===== src/rtl/bus_cycle_ctrl.sv =====
// Minimum-mode 8088 bus cycle sequencer: runs T1-T2-T3-(TW)-T4 for one-byte
// memory/IO transfers and hands the bus to an external master over HOLD/HLDA.
module bus_cycle_ctrl #(
  parameter int unsigned MAX_WAIT = 15,
  parameter int unsigned WAIT_W   = 4
) (
  input  logic        CLK,
  input  logic        RESET,
  input  logic        req_valid,
  output logic        req_ready,
  input  logic        req_write,
  input  logic        req_io,
  input  logic [19:0] req_addr,
  input  logic [7:0]  req_wdata,
  output logic        rsp_valid,
  output logic [7:0]  rsp_rdata,
  output logic        rsp_err,
  input  logic        READY,
  input  logic        HOLD,
  output logic        HLDA,
  output logic        ALE,
  output logic        IOM,
  output logic        RD,
  output logic        WR,
  output logic        DTR,
  output logic        DEN,
  output logic        SSO,
  output logic [7:0]  ad_out,
  output logic        ad_oe,
  input  logic [7:0]  ad_in,
  output logic [11:0] a_out,
  output logic        a_oe
);

  typedef enum logic [2:0] {
    S_IDLE, S_T1, S_T2, S_T3, S_TW, S_T4, S_HOLD
  } state_t;

  state_t            state_q, state_d;
  logic              wr_q, wr_d, io_q, io_d;
  logic [19:0]       addr_q, addr_d;
  logic [7:0]        wdata_q, wdata_d;
  logic [WAIT_W-1:0] wait_q, wait_d;
  logic [7:0]        rdata_q, rdata_d;
  logic              err_q, err_d;
  logic              ale_q, ale_d, rd_q, rd_d, wrs_q, wrs_d, den_q, den_d;
  logic              dtr_q, dtr_d, iom_q, iom_d, sso_q, sso_d, hlda_q, hlda_d;
  logic              adoe_q, adoe_d, aoe_q, aoe_d, rspv_q, rspv_d;
  logic [7:0]        adout_q, adout_d;
  logic [11:0]       aout_q, aout_d;

  assign req_ready = (state_q == S_IDLE) && !HOLD && !RESET;

  always_comb begin
    state_d = state_q;
    wr_d    = wr_q;
    io_d    = io_q;
    addr_d  = addr_q;
    wdata_d = wdata_q;
    wait_d  = wait_q;
    rdata_d = rdata_q;
    err_d   = err_q;
    unique case (state_q)
      S_IDLE: begin
        if (HOLD) begin
          state_d = S_HOLD;
        end else if (req_valid) begin
          wr_d    = req_write;
          io_d    = req_io;
          addr_d  = req_addr;
          wdata_d = req_wdata;
          rdata_d = '0;
          err_d   = 1'b0;
          state_d = S_T1;
        end
      end
      S_T1: begin
        wait_d  = '0;
        state_d = S_T2;
      end
      S_T2: state_d = S_T3;
      S_T3, S_TW: begin
        if (READY) begin
          state_d = S_T4;
          if (!wr_q) rdata_d = ad_in;
        end else if ((state_q == S_TW) && (wait_q >= WAIT_W'(MAX_WAIT))) begin
          state_d = S_T4;
          err_d   = 1'b1;
          rdata_d = '0;
        end else begin
          state_d = S_TW;
          wait_d  = wait_q + WAIT_W'(1);
        end
      end
      S_T4:    state_d = S_IDLE;
      S_HOLD:  if (!HOLD) state_d = S_IDLE;
      default: state_d = S_IDLE;
    endcase

    // Pin values are decoded from the upcoming state so every output is a flop.
    ale_d   = 1'b0;
    rd_d    = 1'b1;
    wrs_d   = 1'b1;
    den_d   = 1'b1;
    dtr_d   = 1'b1;
    iom_d   = 1'b0;
    sso_d   = 1'b0;
    hlda_d  = 1'b0;
    adoe_d  = 1'b0;
    aoe_d   = 1'b0;
    rspv_d  = 1'b0;
    adout_d = '0;
    aout_d  = '0;
    unique case (state_d)
      S_T1: begin
        ale_d   = 1'b1;
        aoe_d   = 1'b1;
        adoe_d  = 1'b1;
        aout_d  = addr_d[19:8];
        adout_d = addr_d[7:0];
        iom_d   = io_d;
        dtr_d   = wr_d;
        sso_d   = wr_d;
      end
      S_T2, S_T3, S_TW: begin
        aoe_d  = 1'b1;
        aout_d = addr_d[19:8];
        iom_d  = io_d;
        dtr_d  = wr_d;
        sso_d  = wr_d;
        den_d  = 1'b0;
        if (wr_d) begin
          adoe_d  = 1'b1;
          adout_d = wdata_d;
          wrs_d   = 1'b0;
        end else begin
          rd_d = 1'b0;
        end
      end
      S_T4: begin
        aout_d = addr_d[19:8];
        iom_d  = io_d;
        dtr_d  = wr_d;
        sso_d  = wr_d;
        rspv_d = 1'b1;
      end
      S_HOLD:  hlda_d = 1'b1;
      default: ;
    endcase
  end

  always_ff @(posedge CLK) begin
    if (RESET) begin
      state_q <= S_IDLE;
      wr_q    <= 1'b0;
      io_q    <= 1'b0;
      addr_q  <= '0;
      wdata_q <= '0;
      wait_q  <= '0;
      rdata_q <= '0;
      err_q   <= 1'b0;
      ale_q   <= 1'b0;
      rd_q    <= 1'b1;
      wrs_q   <= 1'b1;
      den_q   <= 1'b1;
      dtr_q   <= 1'b1;
      iom_q   <= 1'b0;
      sso_q   <= 1'b0;
      hlda_q  <= 1'b0;
      adoe_q  <= 1'b0;
      aoe_q   <= 1'b0;
      rspv_q  <= 1'b0;
      adout_q <= '0;
      aout_q  <= '0;
    end else begin
      state_q <= state_d;
      wr_q    <= wr_d;
      io_q    <= io_d;
      addr_q  <= addr_d;
      wdata_q <= wdata_d;
      wait_q  <= wait_d;
      rdata_q <= rdata_d;
      err_q   <= err_d;
      ale_q   <= ale_d;
      rd_q    <= rd_d;
      wrs_q   <= wrs_d;
      den_q   <= den_d;
      dtr_q   <= dtr_d;
      iom_q   <= iom_d;
      sso_q   <= sso_d;
      hlda_q  <= hlda_d;
      adoe_q  <= adoe_d;
      aoe_q   <= aoe_d;
      rspv_q  <= rspv_d;
      adout_q <= adout_d;
      aout_q  <= aout_d;
    end
  end

  assign rsp_valid = rspv_q;
  assign rsp_rdata = rdata_q;
  assign rsp_err   = err_q;
  assign HLDA      = hlda_q;
  assign ALE       = ale_q;
  assign IOM       = iom_q;
  assign RD        = rd_q;
  assign WR        = wrs_q;
  assign DTR       = dtr_q;
  assign DEN       = den_q;
  assign SSO       = sso_q;
  assign ad_out    = adout_q;
  assign ad_oe     = adoe_q;
  assign a_out     = aout_q;
  assign a_oe      = aoe_q;

endmodule


===== config.mk =====
export PLATFORM = asap7
export DESIGN_NAME = bus_cycle_ctrl
export DESIGN_NICKNAME = d
export VERILOG_FILES = /design/src/rtl/bus_cycle_ctrl.sv
export SDC_FILE = /design/constraint.sdc
export NUM_CORES = 1
export LEC_CHECK = 0
export ABC_AREA = 1
export BUFFER_PORTS_ARGS = -buffer_cell BUFx2_ASAP7_75t_R
export CORE_ASPECT_RATIO = 0.7
export CORE_UTILIZATION = 40
export CORNER = BC
export CTS_CLUSTER_DIAMETER = 8
export DETAILED_ROUTE_END_ITERATION = 12
export PLACE_DENSITY_LB_ADDON = 0.05
export SYNTH_ARGS = -nofsm -noshare
export SYNTH_HDL_FRONTEND = slang
export SYNTH_SLANG_ARGS = --single-unit

===== constraint.sdc =====
# times in ps, capacitances in fF
create_clock -name CLK -period 240 [get_ports CLK]
set_input_delay 48 -clock CLK [delete_from_list [all_inputs] [get_ports CLK]]
set_output_delay 48 -clock CLK [all_outputs]
set_load 1 [all_outputs]

**Yosys cells after proc, flatten, opt, wreduce, memory -nomap -nowiden**

Cells that the tools add are included.
Widths: inputs -> output; s select.

- Memories: 0
- Bits in writable memories: 0
- Bits in read-only memories: 0
- Output and inout bits: 41
- Flip-flop bits (word level): 77
- Bits in latches: 0
- Word-level logic and storage cells: 102
- Bits of input ports: 43

- Divide/modulo/power cells: 0
- Bitwise gates (word level): 2
- Mux-type cells: 42
- Reduce and logical (&&, ||, !) cells: 17
- Equal/unequal tests: 18
- Shift-type cells: 0
- $lt $le $gt $ge: 1
- Add/subtract/negate cells: 1
- Multipliers: 0

Operators with widths:

| operator | count |
|---|---|
| $mux 8 | 9 |
| $mux 20 | 3 |
| $pmux 8 s2 | 2 |
| $mux 1 | 19 |
| $eq 3x3->1 const B | 5 |
| $pmux 3 s5 | 1 |
| $eq 3x2->1 const B | 4 |
| $ne 2x2->1 const B | 5 |
| $reduce_and 5->1 | 2 |
| $mux 3 | 3 |
| $mux 4 | 2 |
| $pmux 4 s2 | 1 |
| $eq 3x1->1 const B | 2 |
| $ne 3x3->1 const B | 2 |
| $reduce_or 2->1 | 3 |
| $reduce_or 5->1 | 1 |
| $add 4x1->4 const B | 1 |
| $ge 4x4->1 const B | 1 |
| $pmux 1 s2 | 2 |
| $reduce_bool 2->1 | 2 |
| $reduce_or 4->1 | 1 |
| $logic_and 1x1->1 | 3 |
| $logic_not 3->1 | 1 |
| $reduce_and 3->1 | 1 |
| 3 further kinds | 5 |

**Depth between registers and ports, before layout**

Gate-level depths: netlist of run 1.

- Word-level depth: 9
- Gate-level depth with buffers: 9
- Gate-level depth less buffers: 9

**Worst setup path after synthesis of run 1**

No wires, ideal clock.

- Path kind: reg-to-reg
- Start point: register state_q[1]
- End point: register aout_q[10], in the netlist a_out[10]
- Arrival: 214.3 ps
- Stages on the path, launching flop included: 10
- Library setup time: 10.6 ps
- Period minus slack after synthesis: 224.9 ps
- Required time: 229.4 ps
- Buffers on the path: 1
- Slack: 15.1 ps
- Path through: DFFHQNx1 NAND2x2 NOR3x2 NAND2x2 INVx4 NOR2x2 NAND2x1 OAI21x1 BUFx12f NOR2x2

- Longest elaborated chain between the ends: 9
- Elaborated cells between the ends (all ways): 23
- Classes of those cells: eq/ne (10); mux (7); bitwise (1); reduce/logical (5)

RTL lines:

| element | line | source |
|---|---|---|
| start: declaration | 39 | `state_t state_q, state_d;` |
| start signal: assignment | 176 | `state_q <= state_d;` |
| $eq 3x3->1 | 63, 86 |  |
| $logic_and 1x1->1 | 86 | `end else if ((state_q == S_TW) && (wait_q >= WAIT_W'(MAX_WAIT))) begin` |
| $mux 1 | 86 |  |
| $mux 1 | 83 | `if (READY) begin` |
| $pmux 3 s5 | 63 | `unique case (state_q)` |
| $eq 3x2->1 (tied with other cells) | 114 | `unique case (state_d)` |
| $reduce_or 5->1 (no line) | - |  |
| $not 1->1 (no line) | - |  |
| $reduce_or 2->1 (no line) | - |  |
| end signal: assignment | 196 | `aout_q <= aout_d;` |
| end: declaration | 50 | `logic [11:0] aout_q, aout_d;` |

Several ways; a longest one is shown, not always the timed one.
A chain may end at the register's enable or synchronous reset.

**Worst setup path in the final report of run 1**

- Start point: register state_q[1]
- End point: output req_ready

- Longest elaborated chain between the ends: 3

RTL lines:

| element | line | source |
|---|---|---|
| $logic_not 3->1 | 52 | `assign req_ready = (state_q == S_IDLE) && !HOLD && !RESET;` |
| $logic_and 1x1->1 (2 in series) | 52 |  |
| end: declaration | 10 | `output logic req_ready,` |

Every way passes these cells.

==> results of run 1 <==
-- metrics by stage --
step | instance area [sq um] | total power, mW | setup slack, ps | instances
after floorplan | 46.31 | 1.203 | 15.08 | 357
after CTS | 56.44 | 1.700 | 1.042 | 520
after global routing | 56.63 | 1.759 | 1.238 | 522
final | 56.63 | 1.701 | 8.057 | 522
after detailed placement | 54.06 | 1.307 | 13.61 | 504
after global placement | 54.06 | 1.307 | 16.65 | 504
-- critical path: stages (launching register included) --
cell and delay, ps:
DFFHQNx2 53, NAND2x2 18, NOR2x1 16, NAND2x2 19
NOR2x1 11, BUFx2 17
-- final timing paths --
check          endpoint   startpoint
max           req_ready   state_q[1]
min           ad_out[5]  req_addr[5]
max reg2reg  addr_q[18]   state_q[1]
min reg2reg     rsp_err      rsp_err
-- state kept, by name (all words and copies together) (netlist names), 3 cells and up --
signal     flops
state_q        3
wait_q         4
addr_q        12
a_out         12
wdata_q        8
rsp_rdata      8
ad_out         8
-- power by group through the flow --
stage	Clock [mW]	Combinational, mW	Sequential [mW]
detailed placement	0	0.671	0.636
global placement	0	0.670	0.637
CTS	0.406	0.675	0.619
global route	0.419	0.717	0.623
finish	0.399	0.682	0.620
floorplan	0	0.569	0.633
-- cells in the mapped netlist --
cell type / number
INVx1: 74
DFFHQNx1: 69
NOR2x1: 45
NAND2x1: 27
OAI21x1: 24
AOI21x1: 22
NAND3x1: 19
AO21x1: 18
AND2x2: 11
NOR2x2: 11
BUFx2: 9
OR4x1: 8
BUFx3: 4
AND3x1: 2
NAND2x2: 2
OA21x2: 2
AOI211x1: 1
BUFx12f: 1
BUFx6f: 1
INVx2: 1
INVx4: 1
NOR3x2: 1
OA211x2: 1
OAI22x1: 1
XNOR2x2: 1
XOR2x2: 1
-- kinds of logic (layout without fill, tap and decap cells) --
logic type | after synthesis | in the layout
DFF | 69 | 69
AOI/OAI and AO/OA | 69 | 69
and+or+nand+nor | 126 | 126
buffers and inverters | 91 | 190
xor gates and xnor gates | 2 | 2
-- what timing repair did --
item | in CTS | in global routing
endpoints found under the setup margin | 1 | 1
pin swaps | 0 | 1
resized for setup | 2 | 1
setup buffers | 0 | 2
endpoints found under the hold margin | 0 | 0
-- area by class of cell --
| type | count | area share (%) |
|---|---|---|
| clock inverter | 4 | 0.6952 |
| sequential | 69 | 35.58 |
| inverter | 76 | 5.973 |
| multi-input combinational | 197 | 37.87 |
| clock buffer | 12 | 3.373 |
| timing repair buffer | 98 | 13.11 |
| tap | 66 | 3.399 |
-- layer usage --
metal | wire, microns | global-route usage [%] | vias to the layer above
M1 | - | - | 1280
M6 | 0 | 0 | 0
M4 | 60 | 2.831 | 60
M5 | 44 | 2.700 | 0
M3 | 328 | 10.58 | 143
M7 | 0 | 0 | -
M2 | 370 | 15.24 | 1475
==> metrics.md, run 1 <==
| Metric | Value |
|---|---|
| Cts-stage hold buffer count | 0 |
| Seq. cell area | 20.15 sq um |
| Clock tree buffer depth | 2 |
| Standard-cell rows | 33 |
| Die area | 163.5 sq um |
| Worst Tran Pin Value | 88.71 ps |
| Via Count | 2,958 |
| Synth Warn # | 1 |
| Area Overhead vs Synth | 22.29% |
| Hold slack | 15.21 ps |
| R2R Setup Slk | 19 ps |
| Setup TNS | 0 ps |
| DRT Pass-1 Iters | 2 |
| PwrDens | 30,040 nW/um^2 |
| Clock power frac | 23.5% |
| Top cell type's share of synthesized area | 43.45% |
| Share of cells above drive strength 1 | 32.68% |
| Seq pwr share | 36.4% |
| Post-route clock period utilization | 96.64% |
| Sequential fraction of the synthesis area | 43.45% |
| Die X | 14.86 microns |
| R2R cell count | 8 |
| Syn_nets | 400 |
| Routed wire length | 803 microns |
| Run status | complete, no violations |
| Critical path peak fanout | 6 |
| Largest family of logic cells by synthesized area | simple AND/OR/NAND/NOR gates |
| Final Critical Period | 231.9 ps |
| Final Setup Violations | 0 |
| Port Buffers | 83 |
| Routability cong. | 0.5376 |
| Tot GR Track Use | 6.337% |
| Simple-gate area share of the yosys netlist | 29.12% |
| DP HPWL | 615.9 microns |
| Count of final hold-check violations | 0 |
| Commonest cells after routing, fill and taps aside | BUFx2 (83), INVx1 (74), DFFHQNx1 (67), NOR2x1 (45), NAND2x1 (26) |
| Synthesized area | 46.31 sq um |
| DR DRC count | 0 |
| Wire length per cell | 1.538 microns |
| Max Cap Viol | 0 |
| Vias per cell | 5.667 |
| Final Skew | 2.461 ps |
| FMAX | 4.311 GHz |
| Crit Path Category | register to output pin |
| I/O pins | 84 |
| Clk sinks | 69 |
| Psw | 0.6577 mW |
| CP Capture Type | output pin |
| Nets | 494 |
| LEAKAGE | 33.38 nW |
| Worst IR drop on VDD | 6.852 mV |
| Slew HR | 72.28% |
| Fillers | 620 |
| First-pass GRT wire length | 1325 microns |
| Core Area | 114.0 sq um |
| Most common cell after layout, fill and taps aside | BUFx2 |
| Logic pwr share | 40.1% |
| Antenna Nets Post-Route | 0 |
| Area of the multi-input gates | 21.45 sq um |
| RSZ-0062 raised after global routing | false |
| Compound-Gate Fraction of Synth Area | 16.37% |
| Min-Delay Path Class | primary input to register |
| Mean area per synthesized cell | 0.1297 sq um |
| Net Sw Frac | 38.67% |
| Antenna diode instance count | 0 |
| Synth top area cells | DFFHQNx1 (43%), NOR2x1 (8.5%), INVx1 (7.0%) |
| DRT iter0 DRCs | 28 |
| CTS tree | built |
| Yosys cell types | 26 |
| H-Tree Depth | 3 |
| Largest area contributor in the netlist | DFFHQNx1 |
| Worst skew pair latency | 47 ps |
| Setup crit start kind | register |
| Aggregate global routing overflow | 0 |
| Pin count of the biggest net entering global routing | 29 |
| TritonCTS Buffers | 9 |
| Slew Limit Fails | 0 |
| Internal power | 1.043 mW |
| Clk pin slew, worst setup/hold paths | 19 ps |
| Post-Syn Instances | 357 |
| Req. time, crit path | 192 ps |
| Post-synthesis xor/xnor area fraction | 0.6927% |
| Register bit total from synthesis | 69 |
| Post-synthesis adder-cell area fraction | 0% |
| CTS Root Cell | BUFx4 |
| Post-route core utilization | 49.66% |
| Vias in the first global route | 2,884 |
| Critical Path AT | 184 ps |
| Vert. Die Dim | 11.00 microns |
| Initial Util | 40.61% |
| Hold depth | 3 |
(Power assumes the default switching activity.)
==> run 2, diff against run 1 <==
BUFFER_PORTS_ARGS = unset   (was -buffer_cell BUFx2_ASAP7_75t_R)
DONT_BUFFER_PORTS = 1   (was unset)
==> metrics.md, run 2 (synthesis results as in run 1) <==
| Metric | Value |
|---|---|
| CP Capture Type | output pin |
| Final Setup Violations | 0 |
| Clock tree buffer depth | 2 |
| Routed wire length | 820 microns |
| DRT iter0 DRCs | 35 |
| Standard-cell rows | 33 |
| Final Critical Period | 230.9 ps |
| Max Cap Viol | 0 |
| Post-DP Area | 47.84 sq um |
| Crit Reg-Reg Startpoint | state_q[0] |
| Routability cong. | 0.5410 |
| First-pass GRT wire length | 1289 microns |
| Slowest stage cell, crit path | DFFHQNx2 |
| Area Overhead vs Synth | 7.462% |
| Post-route clock period utilization | 96.23% |
| DR WL M4 | 69 microns |
| Nets | 411 |
| DRT Pass-1 Iters | 3 |
| FMAX | 4.330 GHz |
| Commonest cells after routing, fill and taps aside | INVx1 (74), DFFHQNx1 (66), NOR2x1 (45), NAND2x1 (27), OAI21x1 (24) |
| Slew Limit Fails | 0 |
| Worst IR drop on VDD | 6.180 mV |
| Vias in the first global route | 2,581 |
| Clk pin slew, worst setup/hold paths | 17 ps |
| Req. time, crit path | 192 ps |
| Core Area | 114.0 sq um |
| Non-filler instance count after layout | 438 |
| Final Cell Area | 49.76 sq um |
| Critical path peak fanout | 9 |
| R2R Setup Slk | 22 ps |
| R2R cell count | 7 |
| Tot GR Track Use | 6.370% |
| Setup TNS | 0 ps |
| Cell family with most CP delay | simple AND/OR/NAND/NOR gates |
| WL M2 | 385 microns |
| Critical Path AT | 183 ps |
| TritonCTS Buffers | 9 |
| Min-Delay Startpoint | req_addr[5] |
| Most common cell after layout, fill and taps aside | INVx1 |
| DR DRC count | 0 |
| PwrDens | 30,640 nW/um^2 |
| Hold worst-path end | ad_out[5] |
| Antenna diode instance count | 0 |
| I/O pins | 84 |
| H-Tree Depth | 3 |
| Share of cells above drive strength 1 | 17.47% |
| Run status | complete, no violations |
| DP HPWL | 596.1 microns |
| Pre-CTS setup slack | 11.73 ps |
| CTS Root Cell | BUFx4 |
| Clk sinks | 69 |
| Die X | 14.86 microns |
| Placed Instances | 419 |
| Final worst setup slack | 9.053 ps |
| Count of final hold-check violations | 0 |
| Aggregate global routing overflow | 0 |
| Pin count of the biggest net entering global routing | 17 |
| Slew HR | 71.68% |
| Hold depth | 2 |
| Vert. Die Dim | 11.00 microns |
| Wire length per cell | 1.872 microns |
| Worst Tran Pin Value | 90.62 ps |
| CTS tree | built |
| Hold slack | 3.287 ps |
| M3 WL post-DR | 312 microns |
| Final Skew | 2.833 ps |
| Vias per cell | 6.153 |
| CP Cell Sequence | NAND2x2 -> NOR2x1 -> NAND2x1 -> BUFx3 -> NOR2x1 |
| CP dominant cell by count | NOR2x1 |
| Worst skew pair latency | 46 ps |
| Setup crit start kind | register |
| Port Buffers | 0 |
| Reg-to-reg endpoint | ad_out[0] |
| Worst path bufs/invs | 1 |
| Crit Path Category | register to output pin |
| Antenna Nets Post-Route | 0 |
| LEAKAGE | 28.08 nW |
| Initial Util | 40.61% |
| CP peak stage delay | 51 ps |
| Min-Delay Path Class | primary input to register |
| RSZ-0062 raised after global routing | false |
| Via Count | 2,695 |
| Die area | 163.5 sq um |
## run 2: changes by cell type in the layout (fill, tap and decap cells not counted), sizes merged
cell and change:
BUF -85, INV +1
## run 2: where the power goes
part / leakage (nW) / total [mW] / internal [mW] / switching [mW]
Combinational: 15.6 / 0.608 / 0.185 / 0.422
Clock: 1.22 / 0.298 / 0.131 / 0.167
Sequential: 11.3 / 0.620 / 0.583 / 0.0365
Total: 28.1 / 1.52 / 0.899 / 0.626
## run 2: per-stage QoR
step / power, mW / util, %
after global placement: 1.239 / 41.95
after floorplan: 1.203 / -
after global routing: 1.580 / 43.64
after detailed placement: 1.238 / 41.95
final: 1.525 / 43.64
after CTS: 1.532 / 43.52
## run 2: metal layers
| layer | vias up | share of wire (%) | track usage, % |
|---|---|---|---|
| M6 | 0 | 0 | 0 |
| M3 | 142 | 38 | 9.659 |
| M2 | 1380 | 47 | 16.01 |
| M7 | - | 0 | 0 |
| M5 | 0 | 6.3 | 2.878 |
| M1 | 1113 | - | - |
| M4 | 60 | 8.4 | 3.164 |
## run 2: worst max path at each step
stage               start   endpoint  slack [ps]  depth (start not counted)
3_5_place_dp   state_q[1]        DTR          12                          7
4_1_cts        state_q[1]  req_ready         0.9                          5
3_3_place_gp   state_q[1]        DTR          14                          7
5_1_grt        state_q[0]  req_ready         0.8                          5
2_1_floorplan  state_q[1]  a_out[10]          15                          9
6_report       state_q[0]  req_ready           9                          5
## run 2: cell type report
cell class                 instances  area (sq um)
clock inverter                     5        0.4228
fill                             606         64.27
tap                               66         1.925
multi-input combinational        197         21.39
sequential                        69         20.16
inverter                          76         3.383
timing repair buffer              15         1.327
clock buffer                      10         1.152
## run 2: repair_timing
action                                  in CTS  in global routing
setup buffers                                0                  1
hold buffers                                 3                  0
hold endpoints to repair                    10                  0
resized for setup                            0                  3
endpoints found under the setup margin       0                  1
